--- src/rtl/seq_det_pkg.sv ---
// Shared types for the serial pattern-detector slice.
// Serializer state encoding and bit-order selectors.
package seq_det_pkg;

    typedef enum logic {
        SER_IDLE,
        SER_SHIFT
    } ser_state_t;

    localparam bit SER_MSB_FIRST = 1'b1;
    localparam bit SER_LSB_FIRST = 1'b0;

endpackage

--- src/rtl/bit_serializer.sv ---
// Parallel-to-serial stage with a one-word holding register.
// Shifts WIDTH-bit words out one bit per bit_tick, gapless back-to-back.
module bit_serializer
    import seq_det_pkg::*;
#(
    parameter int WIDTH     = 8,
    parameter bit MSB_FIRST = SER_MSB_FIRST,
    parameter bit IDLE_BIT  = 1'b0
) (
    input  logic             clk,
    input  logic             rst,
    input  logic             bit_tick,
    input  logic             s_valid,
    output logic             s_ready,
    input  logic [WIDTH-1:0] s_data,
    output logic             ser_out,
    output logic             ser_valid,
    output logic             word_done,
    output logic             busy
);

    localparam int CW = $clog2(WIDTH);
    localparam logic [CW-1:0] LAST = CW'(WIDTH - 1);

    ser_state_t       state, state_n;
    logic [WIDTH-1:0] hold, hold_n;
    logic [WIDTH-1:0] shreg, shreg_n;
    logic             hold_full, hold_full_n;
    logic [CW-1:0]    bitcnt, bitcnt_n;
    logic             ser_out_n;
    logic             ser_valid_n;
    logic             word_done_n;
    logic             load;

    always_ff @(posedge clk or posedge rst) begin
        if (rst) begin
            state     <= SER_IDLE;
            hold      <= '0;
            shreg     <= '0;
            hold_full <= 1'b0;
            bitcnt    <= '0;
            ser_out   <= IDLE_BIT;
            ser_valid <= 1'b0;
            word_done <= 1'b0;
        end else begin
            state     <= state_n;
            hold      <= hold_n;
            shreg     <= shreg_n;
            hold_full <= hold_full_n;
            bitcnt    <= bitcnt_n;
            ser_out   <= ser_out_n;
            ser_valid <= ser_valid_n;
            word_done <= word_done_n;
        end
    end

    always_comb begin
        state_n     = state;
        hold_n      = hold;
        shreg_n     = shreg;
        hold_full_n = hold_full;
        bitcnt_n    = bitcnt;
        ser_out_n   = ser_out;
        ser_valid_n = ser_valid;
        word_done_n = 1'b0;
        load        = 1'b0;

        if (bit_tick) begin
            unique case (state)
                SER_IDLE: begin
                    load = hold_full;
                end
                SER_SHIFT: begin
                    if (bitcnt != '0) begin
                        bitcnt_n = bitcnt - 1'b1;
                        if (MSB_FIRST) begin
                            shreg_n   = {shreg[WIDTH-2:0], 1'b0};
                            ser_out_n = shreg[WIDTH-2];
                        end else begin
                            shreg_n   = {1'b0, shreg[WIDTH-1:1]};
                            ser_out_n = shreg[1];
                        end
                    end else begin
                        word_done_n = 1'b1;
                        if (hold_full) begin
                            load = 1'b1;
                        end else begin
                            state_n     = SER_IDLE;
                            ser_out_n   = IDLE_BIT;
                            ser_valid_n = 1'b0;
                        end
                    end
                end
                default: state_n = SER_IDLE;
            endcase
        end

        // Load and accept are mutually exclusive: accept needs hold empty.
        if (load) begin
            state_n     = SER_SHIFT;
            shreg_n     = hold;
            hold_full_n = 1'b0;
            bitcnt_n    = LAST;
            ser_valid_n = 1'b1;
            ser_out_n   = MSB_FIRST ? hold[WIDTH-1] : hold[0];
        end

        if (s_valid && s_ready) begin
            hold_n      = s_data;
            hold_full_n = 1'b1;
        end
    end

    assign s_ready = !hold_full && !rst;
    assign busy    = (state == SER_SHIFT) || hold_full;

endmodule

--- config.mk ---
export PLATFORM = asap7
export DESIGN_NAME = bit_serializer
export DESIGN_NICKNAME = d
export VERILOG_FILES = /design/src/rtl/seq_det_pkg.sv /design/src/rtl/bit_serializer.sv
export SDC_FILE = /design/constraint.sdc
export NUM_CORES = 1
export LEC_CHECK = 0
export ABC_CLOCK_PERIOD_IN_PS = 302
export BUFFER_PORTS_ARGS = -buffer_cell BUFx2_ASAP7_75t_R
export CORE_MARGIN = 1
export CORE_UTILIZATION = 45
export CORNER = WC
export CTS_CLUSTER_SIZE = 40
export DETAILED_ROUTE_END_ITERATION = 16
export PLACE_DENSITY_LB_ADDON = 0.05
export SYNTH_ARGS = -nofsm -noshare
export SYNTH_HDL_FRONTEND = slang
export SYNTH_SLANG_ARGS = --single-unit
export TNS_END_PERCENT = 20
--- constraint.sdc ---
# times in ps, capacitances in fF
create_clock -name clk -period 302 [get_ports clk]
set_input_delay 30.2 -clock clk [delete_from_list [all_inputs] [get_ports clk]]
set_output_delay 30.2 -clock clk [all_outputs]
set_load 3 [all_outputs]
==> results_dict.tcl, run 1 <==
set metrics [dict create \
    synth.avg_cell_area_um2 0.1590 \
    worst_setup_margin_ps -11.73 \
    power.share.combinational 0.502 \
    drtIter0Drc 10 \
    rr_worst_depth 6 \
    net_count_of_the_finished_layout 183 \
    cp.required_ps 348 \
    syn2layout_area_growth_pct 33.40 \
    power.share.sequential 0.405 \
    crit_slowest_cell "DFFASRHQNx1_ASAP7_75t_R" \
    antenna_left 0 \
    status "finished with violations" \
    cell_internal_pwr_uw 214.3 \
    drt-vias-per-instance 5.388 \
    root_buffer "BUFx2_ASAP7_75t_R" \
    initial_core_util 0.4691 \
    clock_tree.htree_level_count 1 \
    vert_die_dim_um 8.120 \
    grt_overflow_total 0 \
    grt.m4_usage 0.02060 \
    ys_ff_latch 23 \
    wire_per_inst_um 1.308 \
    largest_driver_fanout_on_the_critical_path 6 \
    layout-drive-gt1-share 0.4353 \
    tritoncts_clock_tree "built" \
    postSynthCellCount 106 \
    layout.cells.most_common "BUFx2_ASAP7_75t_R" \
    ctsLongestPathBuffers 2 \
    grt_max_degree 24 \
    timing_max_transition_violations_final 0 \
    boundaryPins 17 \
    path_cells "BUFx3 -> INVx4 -> BUFx2 -> NAND2x2 -> OAI22x1 -> AO22x2" \
    worst_setup_path_startpoint "hold_full$_DFFE_PP0P_" \
    insertedDiodeCount 0 \
    netlist-cell-type-count 25 \
    layoutNonFillerInstCount 214 \
    clk_transition_reported_paths_ps 61 \
    timing.critical_path.to_type "flop" \
    worst-path-buf-inv 3 \
    violations "setup timing" \
    global_route.peak_usage_layer "M2" \
    switching_share 0.3674 \
    grt_use_total 0.05782 \
    setup_viol_count_final 18 \
    fp.dieArea_um2 65.93 \
    max_cap_viol_count 0 \
    cts_buffers 3 \
    grt_pass1_wl_um 489 \
    fin_util 0.6258 \
    cpLargestDelayFamily "flip-flops" \
    clock_skew_ps 7.705 \
    numClockSinks 23 \
    setup.worst_path.start_class "flop" \
    timing.slew.headroom 0.5265 \
    drc 0 \
    totalNegativeSetupSlack_ps -149.4 \
    use_m2 0.1286 \
    power.share.clock 0.093 \
    totalWireLength_um 280 \
    rsz_0062_raised_after_global_routing "true" \
    timing.critical_path.slowest_cell_delay_ps 105 \
    synth-seq-area-share 0.5173 \
    worst_slew_pin_slew_ps 151.5 \
    hold_depth 3 \
    core_area_um2 35.93 \
    clk_latency_ps 72 \
    place_inst 196 \
    tmin_final_ps 313.7 \
    mappedNetlistArea_um2 16.85 \
    die_width_um 8.120 \
    startpoint_of_the_most_critical_register_to_register_path "hold_full$_DFFE_PP0P_" \
    hpwl_um 212.1 \
    final_cell_mix "BUFx2_ASAP7_75t_R (38), DFFASRHQNx1_ASAP7_75t_R (23), TIEHIx1_ASAP7_75t_R (23)" \
    worst-endpoint-arrival_ps 360 \
    grt_pass1_vias 1122 \
    worst_hold_startpoint "s_data[7]" \
    critical_path_cell_count 6 \
    maximum_achievable_frequency_mhz 3187 \
    post-route-period-util 1.039 \
    finalHoldViolCount 0 \
    route.vias.total 1153 \
    power.net_switching_uw 124.6 \
    gp_congestion 0.4821 \
    hold_path_class "input port to flop" \
    setup.worst_path.class "flop to flop" \
    power.density_cell_area_nw_per_um2 15080 \
    row_count 22 \
    io_buffers 16 \
    first_pass_iters 2 \
    p_leak_nw 217.7 \
    count_of_fill_cells_added_during_filler_insertion 206 \
    yosysWarningCount 1 \
    m3_usage 0.1122 \
    ir_drop_worst_case_vdd_uv 4468 \
]
## repair_timing
action,in CTS,in global routing
setup endpoints to repair,15,20
endpoints found under the hold margin,9,0
setup buffers,5,0
pin swaps,2,0
gates resized for setup,14,2
hold buffers,9,0
## registers in the layout, summed over array words and instances, names as in the netlist
signal     flops
bitcnt         3
hold           8
hold_full      1
ser_out        1
ser_valid      1
shreg          7
state          1
word_done      1
## cell families (layout without fill, tap and decap cells)
family,Yosys count,after routing,synth area share
flops,23,23,0.5173
other cells,1,23,0.002595
simple gates,23,23,0.1332
buf+inv,26,68,0.09948
compound gates,33,33,0.2474
## Yosys cell counts
master	instances	area (µm²)
AO31x2_ASAP7_75t_R	1	0.2333
NAND3x1_ASAP7_75t_R	1	0.1604
AO22x1_ASAP7_75t_R	1	0.1312
DFFASRHQNx1_ASAP7_75t_R	23	8.719
OAI22x1_ASAP7_75t_R	6	0.8748
INVx1_ASAP7_75t_R	20	0.8748
AOI22x1_ASAP7_75t_R	2	0.2916
NAND2x2_ASAP7_75t_R	2	0.2916
AND3x1_ASAP7_75t_R	5	0.4374
OR3x1_ASAP7_75t_R	1	0.08748
AND2x2_ASAP7_75t_R	2	0.1750
AO21x1_ASAP7_75t_R	4	0.3499
OAI21x1_ASAP7_75t_R	2	0.2333
BUFx3_ASAP7_75t_R	1	0.08748
TIEHIx1_ASAP7_75t_R	1	0.04374
OA21x2_ASAP7_75t_R	9	0.9185
AND5x1_ASAP7_75t_R	1	0.1166
NAND2x1_ASAP7_75t_R	10	0.8748
AO22x2_ASAP7_75t_R	7	1.021
BUFx6f_ASAP7_75t_R	2	0.2916
BUFx2_ASAP7_75t_R	1	0.07290
BUFx12f_ASAP7_75t_R	1	0.2624
OR4x1_ASAP7_75t_R	1	0.1021
AOI21x1_ASAP7_75t_R	1	0.1166
INVx4_ASAP7_75t_R	1	0.08748
## layer usage
| layer | routed length, µm | vias to the layer above |
|---|---|---|
| M1 | - | 457 |
| M2 | 115 | 636 |
| M3 | 134 | 47 |
| M4 | 18 | 13 |
| M5 | 11 | 0 |
| M6 | 0 | 0 |
| M7 | 0 | - |
## final timing paths
kind | endpoint | slack (ps)
max | shreg[2]$_DFFE_PP0P_ | -12
min | hold[7]$_DFFE_PP0P_ | 7
max reg2reg | shreg[2]$_DFFE_PP0P_ | -12
min reg2reg | ser_valid$_DFFE_PP0P_ | 90
max in group asynchronous | shreg[1]$_DFFE_PP0P_ | 235
min in group asynchronous | hold_full$_DFFE_PP0P_ | 18
## power groups by stage
stage	Sequential, mW	Clock, mW	Combinational [mW]
2_1_floorplan	0.142	0	0.122
6_report	0.137	0.0314	0.170
3_3_place_gp	0.141	0	0.151
4_1_cts	0.138	0.0315	0.170
5_1_grt	0.140	0.0335	0.179
3_5_place_dp	0.141	0	0.153
## stage by stage
step	setup WS (ps)	total power [mW]	instance area [µm²]	hold slack [ps]
floorplan	-40.43	0.2645	17.82	45.05
global placement	-2.088	0.2915	20.66	70.54
detailed placement	-1.039	0.2941	20.66	70.67
CTS	-10.14	0.3390	22.45	6.812
global route	-20.81	0.3523	22.48	3.011
finish	-11.73	0.3391	22.48	6.608
## cell type report
cell class / instances / area, µm² / share of cell area
repair buffers: 43 / 3.616 / 0.1608
clock buffers: 4 / 0.2916 / 0.01297
multi-input cells: 56 / 6.576 / 0.2925
tie cells: 23 / 1.006 / 0.04475
flip-flops and latches: 23 / 8.719 / 0.3878
well taps: 44 / 1.283 / 0.05707
inverters: 21 / 0.9914 / 0.04410
## worst reg2reg max path, stage delays in order, from the launching register on
cell and delay (ps):
DFFASRHQNx1_ASAP7_75t_R 105, BUFx3_ASAP7_75t_R 39, INVx4_ASAP7_75t_R 11, BUFx2_ASAP7_75t_R 39
NAND2x2_ASAP7_75t_R 32, OAI22x1_ASAP7_75t_R 26, AO22x2_ASAP7_75t_R 36
(Power assumes the default switching activity.)
==> run 2: changes to the inputs <==
RECOVER_POWER = 100   (was unset)
==> run 2 against run 1 <==
  * The flow still finishes with violations (setup timing)
  * Clock power about the same
  * Utilization about the same
  * Cell count unchanged
  * Via count unchanged
  * Register-to-register slack about the same
  * Count of clock-buffer cells in the layout unchanged
  * Setup slack about the same
  * Die area unchanged
  * Sequential cell count unchanged
  * Critical path type unchanged
  * Largest power group unchanged
  * Highest routed layer unchanged
==> results_dict.tcl, run 2 (synthesis results as in run 1) <==
set metrics [dict create \
    status "finished with violations" \
    violations "setup timing" \
    totalNegativeSetupSlack_ps -149.4 \
    clock_tree.htree_level_count 1 \
    wire_per_inst_um 1.308 \
    registers_with_the_highest_flip_flop_counts "hold x8, shreg x7, bitcnt x3" \
    layout-drive-gt1-share 0.4294 \
    ctsLongestPathBuffers 2 \
    cts_buffers 3 \
    power.share.combinational 0.502 \
    clk_transition_reported_paths_ps 61 \
    die_width_um 8.120 \
    first_pass_iters 2 \
    cpLargestDelayFamily "flip-flops" \
    gp_congestion 0.4821 \
    worst_setup_margin_ps -11.73 \
    setup.worst_path.class "flop to flop" \
    cp.required_ps 348 \
    power.share.sequential 0.406 \
    largest_register_ff_count 8 \
    numClockSinks 23 \
    setup_viol_count_final 18 \
    power.density_cell_area_nw_per_um2 15080 \
    final_cell_mix "BUFx2_ASAP7_75t_R (38), DFFASRHQNx1_ASAP7_75t_R (23), TIEHIx1_ASAP7_75t_R (23)" \
    setup.worst_path.start_class "flop" \
    fp.dieArea_um2 65.93 \
    finalHoldViolCount 0 \
    clk_latency_ps 72 \
    worst-endpoint-arrival_ps 360 \
    max_cap_viol_count 0 \
    drtIter0Drc 10 \
    place_ws_ps -1.039 \
    largest-register "hold" \
    insertedDiodeCount 0 \
    vert_die_dim_um 8.120 \
    rsz_0062_raised_after_global_routing "true" \
    timing.slew.headroom 0.5265 \
    p_leak_nw 216.9 \
    power.share.clock 0.093 \
    total_placed_instance_area_um2 20.66 \
    row_count 22 \
    grt_pass1_vias 1122 \
    core_area_um2 35.93 \
    fin_util 0.6254 \
    grt_overflow_total 0 \
    crit_slowest_cell "DFFASRHQNx1_ASAP7_75t_R" \
    io_buffers 16 \
    timing.critical_path.slowest_cell_delay_ps 105 \
    grt_use_total 0.05782 \
    drt-vias-per-instance 5.388 \
    worst-path-buf-inv 3 \
    ir_drop_worst_case_vdd_uv 4464 \
    hpwl_um 212.1 \
    clock_skew_ps 7.705 \
    antenna_left 0 \
    layout.cells.most_common "BUFx2_ASAP7_75t_R" \
    largest_driver_fanout_on_the_critical_path 6 \
    final_area_um2 22.47 \
    boundaryPins 17 \
    net_count_of_the_finished_layout 183 \
    timing.critical_path.to_type "flop" \
    initial_core_util 0.4691 \
    drc 0 \
    place_inst 196 \
    cell_internal_pwr_uw 214.0 \
    grt_max_degree 24 \
    tritoncts_clock_tree "built" \
    tmin_final_ps 313.7 \
    post-route-period-util 1.039 \
    ff_latch_area_um2 8.719 \
    route.vias.total 1153 \
    totalWireLength_um 280 \
    power.net_switching_uw 124.6 \
    path_cells "BUFx3 -> INVx4 -> BUFx2 -> NAND2x2 -> OAI22x1 -> AO22x2" \
    root_buffer "BUFx2_ASAP7_75t_R" \
    worst_slew_pin_slew_ps 151.5 \
    grt_pass1_wl_um 489 \
    layoutNonFillerInstCount 214 \
    timing_max_transition_violations_final 0 \
    area_of_the_multi_input_gates_um2 6.561 \
    switching_share 0.3677 \
    syn2layout_area_growth_pct 33.31 \
    hold_path_class "input port to flop" \
    maximum_achievable_frequency_mhz 3187 \
    count_of_fill_cells_added_during_filler_insertion 207 \
]
-- run 2: changes by cell type in the layout (fill, tap and decap cells not counted) --
cell,before,now
AND3x2_ASAP7_75t_R,2,1
AND3x1_ASAP7_75t_R,3,4
-- run 2: cell type report --
class / count / share of cell area
Sequential cell: 23 / 0.3881
Multi-Input combinational cell: 56 / 0.2920
Tap cell: 44 / 0.05711
Timing Repair Buffer: 43 / 0.1609
Clock buffer: 4 / 0.01298
Inverter: 21 / 0.04413
Tie cell: 23 / 0.04478
-- run 2: power by group through the flow --
stage | Combinational (mW) | Clock [mW] | Sequential (mW)
floorplan | 0.122 | 0 | 0.142
global route | 0.179 | 0.0335 | 0.140
global placement | 0.151 | 0 | 0.141
finish | 0.170 | 0.0314 | 0.137
detailed placement | 0.153 | 0 | 0.141
CTS | 0.170 | 0.0315 | 0.138
-- run 2: routing by layer --
metal	up-vias	wire length, µm	track usage
M1	457	-	-
M2	636	115	0.1286
M3	47	134	0.1122
M4	13	18	0.02060
M5	0	11	0.02228
M6	0	0	0
M7	-	0	0
-- run 2: metrics by stage --
stage,hold WS [ps],total power [mW]
6_report,6.608,0.3388
5_1_grt,3.011,0.3520
4_1_cts,6.812,0.3390
3_5_place_dp,70.67,0.2941
3_3_place_gp,70.54,0.2915
2_1_floorplan,45.05,0.2645
-- run 2: timing repair --
action | 4_1_cts | 5_1_grt
endpoints found under the setup margin | 15 | 20
setup buffers | 5 | 0
gates resized for setup | 14 | 2
endpoints found under the hold margin | 9 | 0
hold buffers | 9 | 0
pin swaps | 2 | 0
-- run 2: worst register-to-register path: cells and delay by family, from the launching register on --
kind,cells,stage delay (ps)
AND/OR/NAND/NOR,1,32
AO/OA/AOI/OAI,2,62
buffers and inverters,3,89
flip-flops,1,105
-- run 2: worst paths after layout --
path / from / endpoint / slack [ps] / cells after the start
worst max-delay path: hold_full$_DFFE_PP0P_ / shreg[2]$_DFFE_PP0P_ / -12 / 6
worst min-delay path: s_data[7] / hold[7]$_DFFE_PP0P_ / 7 / 3
worst max register to register: hold_full$_DFFE_PP0P_ / shreg[2]$_DFFE_PP0P_ / -12 / 6
min in group asynchronous: rst / hold_full$_DFFE_PP0P_ / 18 / 3
max in group asynchronous: rst / shreg[1]$_DFFE_PP0P_ / 235 / 3
worst min register to register: ser_valid$_DFFE_PP0P_ / ser_valid$_DFFE_PP0P_ / 90 / 1
==> run 3: changes to the inputs <==
--- a/config.mk
+++ b/config.mk
@@ -14,5 +14,5 @@
 export DETAILED_ROUTE_END_ITERATION = 16
 export PLACE_DENSITY_LB_ADDON = 0.05
-export RECOVER_POWER = 100
+export RECOVER_POWER = 25
 export SYNTH_ARGS = -nofsm -noshare
 export SYNTH_HDL_FRONTEND = slang
==> constraint.sdc (replaced) <==
# times in ps, capacitances in fF
create_clock -name clk -period 302 [get_ports clk]
set_input_delay 30.2 -clock clk [delete_from_list [all_inputs] [get_ports clk]]
set_output_delay 30.2 -clock clk [all_outputs]
set_load 1 [all_outputs]
==> run 3 against run 2 <==
  * The run still ends with setup timing unresolved
  * Non-clock buffer count shrank 1
  * Global-route usage is essentially flat
  * Hold slack gained 0.050 ps
  * Via count shrank 1.6%
  * Utilization shrank 0.53 points
  * Count of clock-buffer cells in the layout is the same
  * Die area is the same
  * Sequential power is essentially flat
  * First-iteration DRC count shrank 40%
  * Combinational power shrank 4%
  * Clock skew shrank 0.16 ps
  * Highest routed layer unchanged
==> results_dict.tcl, run 3 (synthesis results as in run 1) <==
set metrics [dict create \
    setup.worst_path.start_class "flop" \
    switching_share 0.3596 \
    antenna_left 0 \
    ctsLongestPathBuffers 2 \
    first_pass_iters 2 \
    totalWireLength_um 277 \
    layout.cells.most_common "BUFx2_ASAP7_75t_R" \
    initial_core_util 0.4691 \
    grt_max_degree 24 \
    p_leak_nw 213.2 \
    clk_transition_reported_paths_ps 61 \
    max_cap_viol_count 0 \
    hold_path_class "input port to flop" \
    layout-drive-gt1-share 0.4260 \
    drt-vias-per-instance 5.329 \
    cp.required_ps 348 \
    post-route-period-util 1.039 \
    grt_use_total 0.05771 \
    power.share.sequential 0.413 \
    core_area_um2 35.93 \
    total_placed_instance_area_um2 20.66 \
    net_count_of_the_finished_layout 182 \
    setup_viol_count_final 18 \
    largest-register "hold" \
    numClockSinks 23 \
    registers_with_the_highest_flip_flop_counts "hold x8, shreg x7, bitcnt x3" \
    cell_internal_pwr_uw 212.9 \
    final_area_um2 22.28 \
    timing.slew.headroom 0.5265 \
    power.density_cell_area_nw_per_um2 14940 \
    clock_skew_ps 7.544 \
    io_buffers 16 \
    largest_register_ff_count 8 \
    clock_tree.htree_level_count 1 \
    tmin_final_ps 313.6 \
    largest_driver_fanout_on_the_critical_path 6 \
    grt_pass1_wl_um 487 \
    maximum_achievable_frequency_mhz 3189 \
    row_count 22 \
    m3_length_um 133 \
    vert_die_dim_um 8.120 \
    timing.critical_path.to_type "flop" \
    gp_congestion 0.4821 \
    setup.worst_path.class "flop to flop" \
    worst_slew_pin_slew_ps 151.5 \
    worst-endpoint-arrival_ps 360 \
    final_cell_mix "BUFx2_ASAP7_75t_R (37), DFFASRHQNx1_ASAP7_75t_R (23), TIEHIx1_ASAP7_75t_R (23)" \
    die_width_um 8.120 \
    power.share.clock 0.094 \
    syn2layout_area_growth_pct 32.18 \
    fp.dieArea_um2 65.93 \
    drtIter0Drc 6 \
    m4_wirelength_um 16 \
    power.net_switching_uw 119.7 \
    hpwl_um 212.1 \
    m2_length_um 116 \
    wire_per_inst_um 1.300 \
    ir_drop_worst_case_vdd_uv 4425 \
    route.vias.total 1135 \
    finalHoldViolCount 0 \
    grt_overflow_total 0 \
    timing_max_transition_violations_final 0 \
    clk_latency_ps 72 \
    grt_pass1_vias 1114 \
    rsz_0062_raised_after_global_routing "true" \
    violations "setup timing" \
    status "finished with violations" \
    cts_buffers 3 \
    power.share.combinational 0.493 \
    totalNegativeSetupSlack_ps -138.5 \
    worst_setup_margin_ps -11.63 \
    tritoncts_clock_tree "built" \
    drc 0 \
    root_buffer "BUFx2_ASAP7_75t_R" \
    insertedDiodeCount 0 \
    boundaryPins 17 \
    worst-r2r-setup-slack_ps -12 \
]
## run 3: cell count changes in the layout (fill, tap and decap cells not counted), sizes merged
cell  previous run  this run
BUF             47        46
## run 3: layer usage
layer | up-vias | part of all wire | track usage
M1 | 455 | - | -
M2 | 628 | 0.42 | 0.1291
M3 | 39 | 0.48 | 0.1113
M4 | 13 | 0.058 | 0.02060
M5 | 0 | 0.040 | 0.02228
M6 | 0 | 0 | 0
M7 | - | 0 | 0
## run 3: repair_timing
item / CTS / global route
hold endpoints to repair: 9 / 0
gates cloned: 0 / 0
hold buffers: 9 / 0
pin swaps: 1 / 0
endpoints found under the setup margin: 15 / 20
setup buffers: 4 / 0
resized for setup: 8 / 1
## run 3: cell type report
type                    instances  area (µm²)
fillers                       206       13.65
multi-input cells              56       6.517
tie cells                      23       1.006
flip-flops and latches         23       8.719
inverters                      21      0.9769
well taps                      44       1.283
clock buffers                   4      0.2916
repair buffers                 42       3.485
## run 3: final timing paths
check                      cells after the start                     to                   from
max                                            6   shreg[2]$_DFFE_PP0P_  hold_full$_DFFE_PP0P_
min                                            3    hold[7]$_DFFE_PP0P_              s_data[7]
max reg2reg                                    6   shreg[2]$_DFFE_PP0P_  hold_full$_DFFE_PP0P_
min reg2reg                                    1  ser_valid$_DFFE_PP0P_  ser_valid$_DFFE_PP0P_
max in group asynchronous                      3   shreg[1]$_DFFE_PP0P_                    rst
min in group asynchronous                      3  hold_full$_DFFE_PP0P_                    rst
## run 3: critical path, cell delays in order, from the launching register on
cell	delay, ps
DFFASRHQNx1_ASAP7_75t_R	105
BUFx3_ASAP7_75t_R	39
INVx4_ASAP7_75t_R	11
BUFx2_ASAP7_75t_R	39
NAND2x2_ASAP7_75t_R	30
OAI22x1_ASAP7_75t_R	25
AO22x2_ASAP7_75t_R	36
## run 3: power by group through the flow
| stage | Sequential (mW) | Clock, mW | Combinational [mW] |
|---|---|---|---|
| floorplan | 0.142 | 0 | 0.119 |
| global placement | 0.141 | 0 | 0.147 |
| detailed placement | 0.141 | 0 | 0.150 |
| CTS | 0.138 | 0.0315 | 0.164 |
| global route | 0.140 | 0.0335 | 0.173 |
| finish | 0.138 | 0.0314 | 0.164 |
## run 3: stage by stage
stage / power, mW / hold WS, ps / utilization / instances / worst slack, ps
2_1_floorplan: 0.2614 / 45.05 / - / 128 / -40.43
3_3_place_gp: 0.2883 / 70.54 / 0.5751 / 196 / -2.088
3_5_place_dp: 0.2910 / 70.67 / 0.5751 / 196 / -1.039
4_1_cts: 0.3335 / 6.812 / 0.6197 / 213 / -10.14
5_1_grt: 0.3464 / 3.011 / 0.6201 / 213 / -20.81
6_report: 0.3329 / 6.658 / 0.6201 / 213 / -11.63
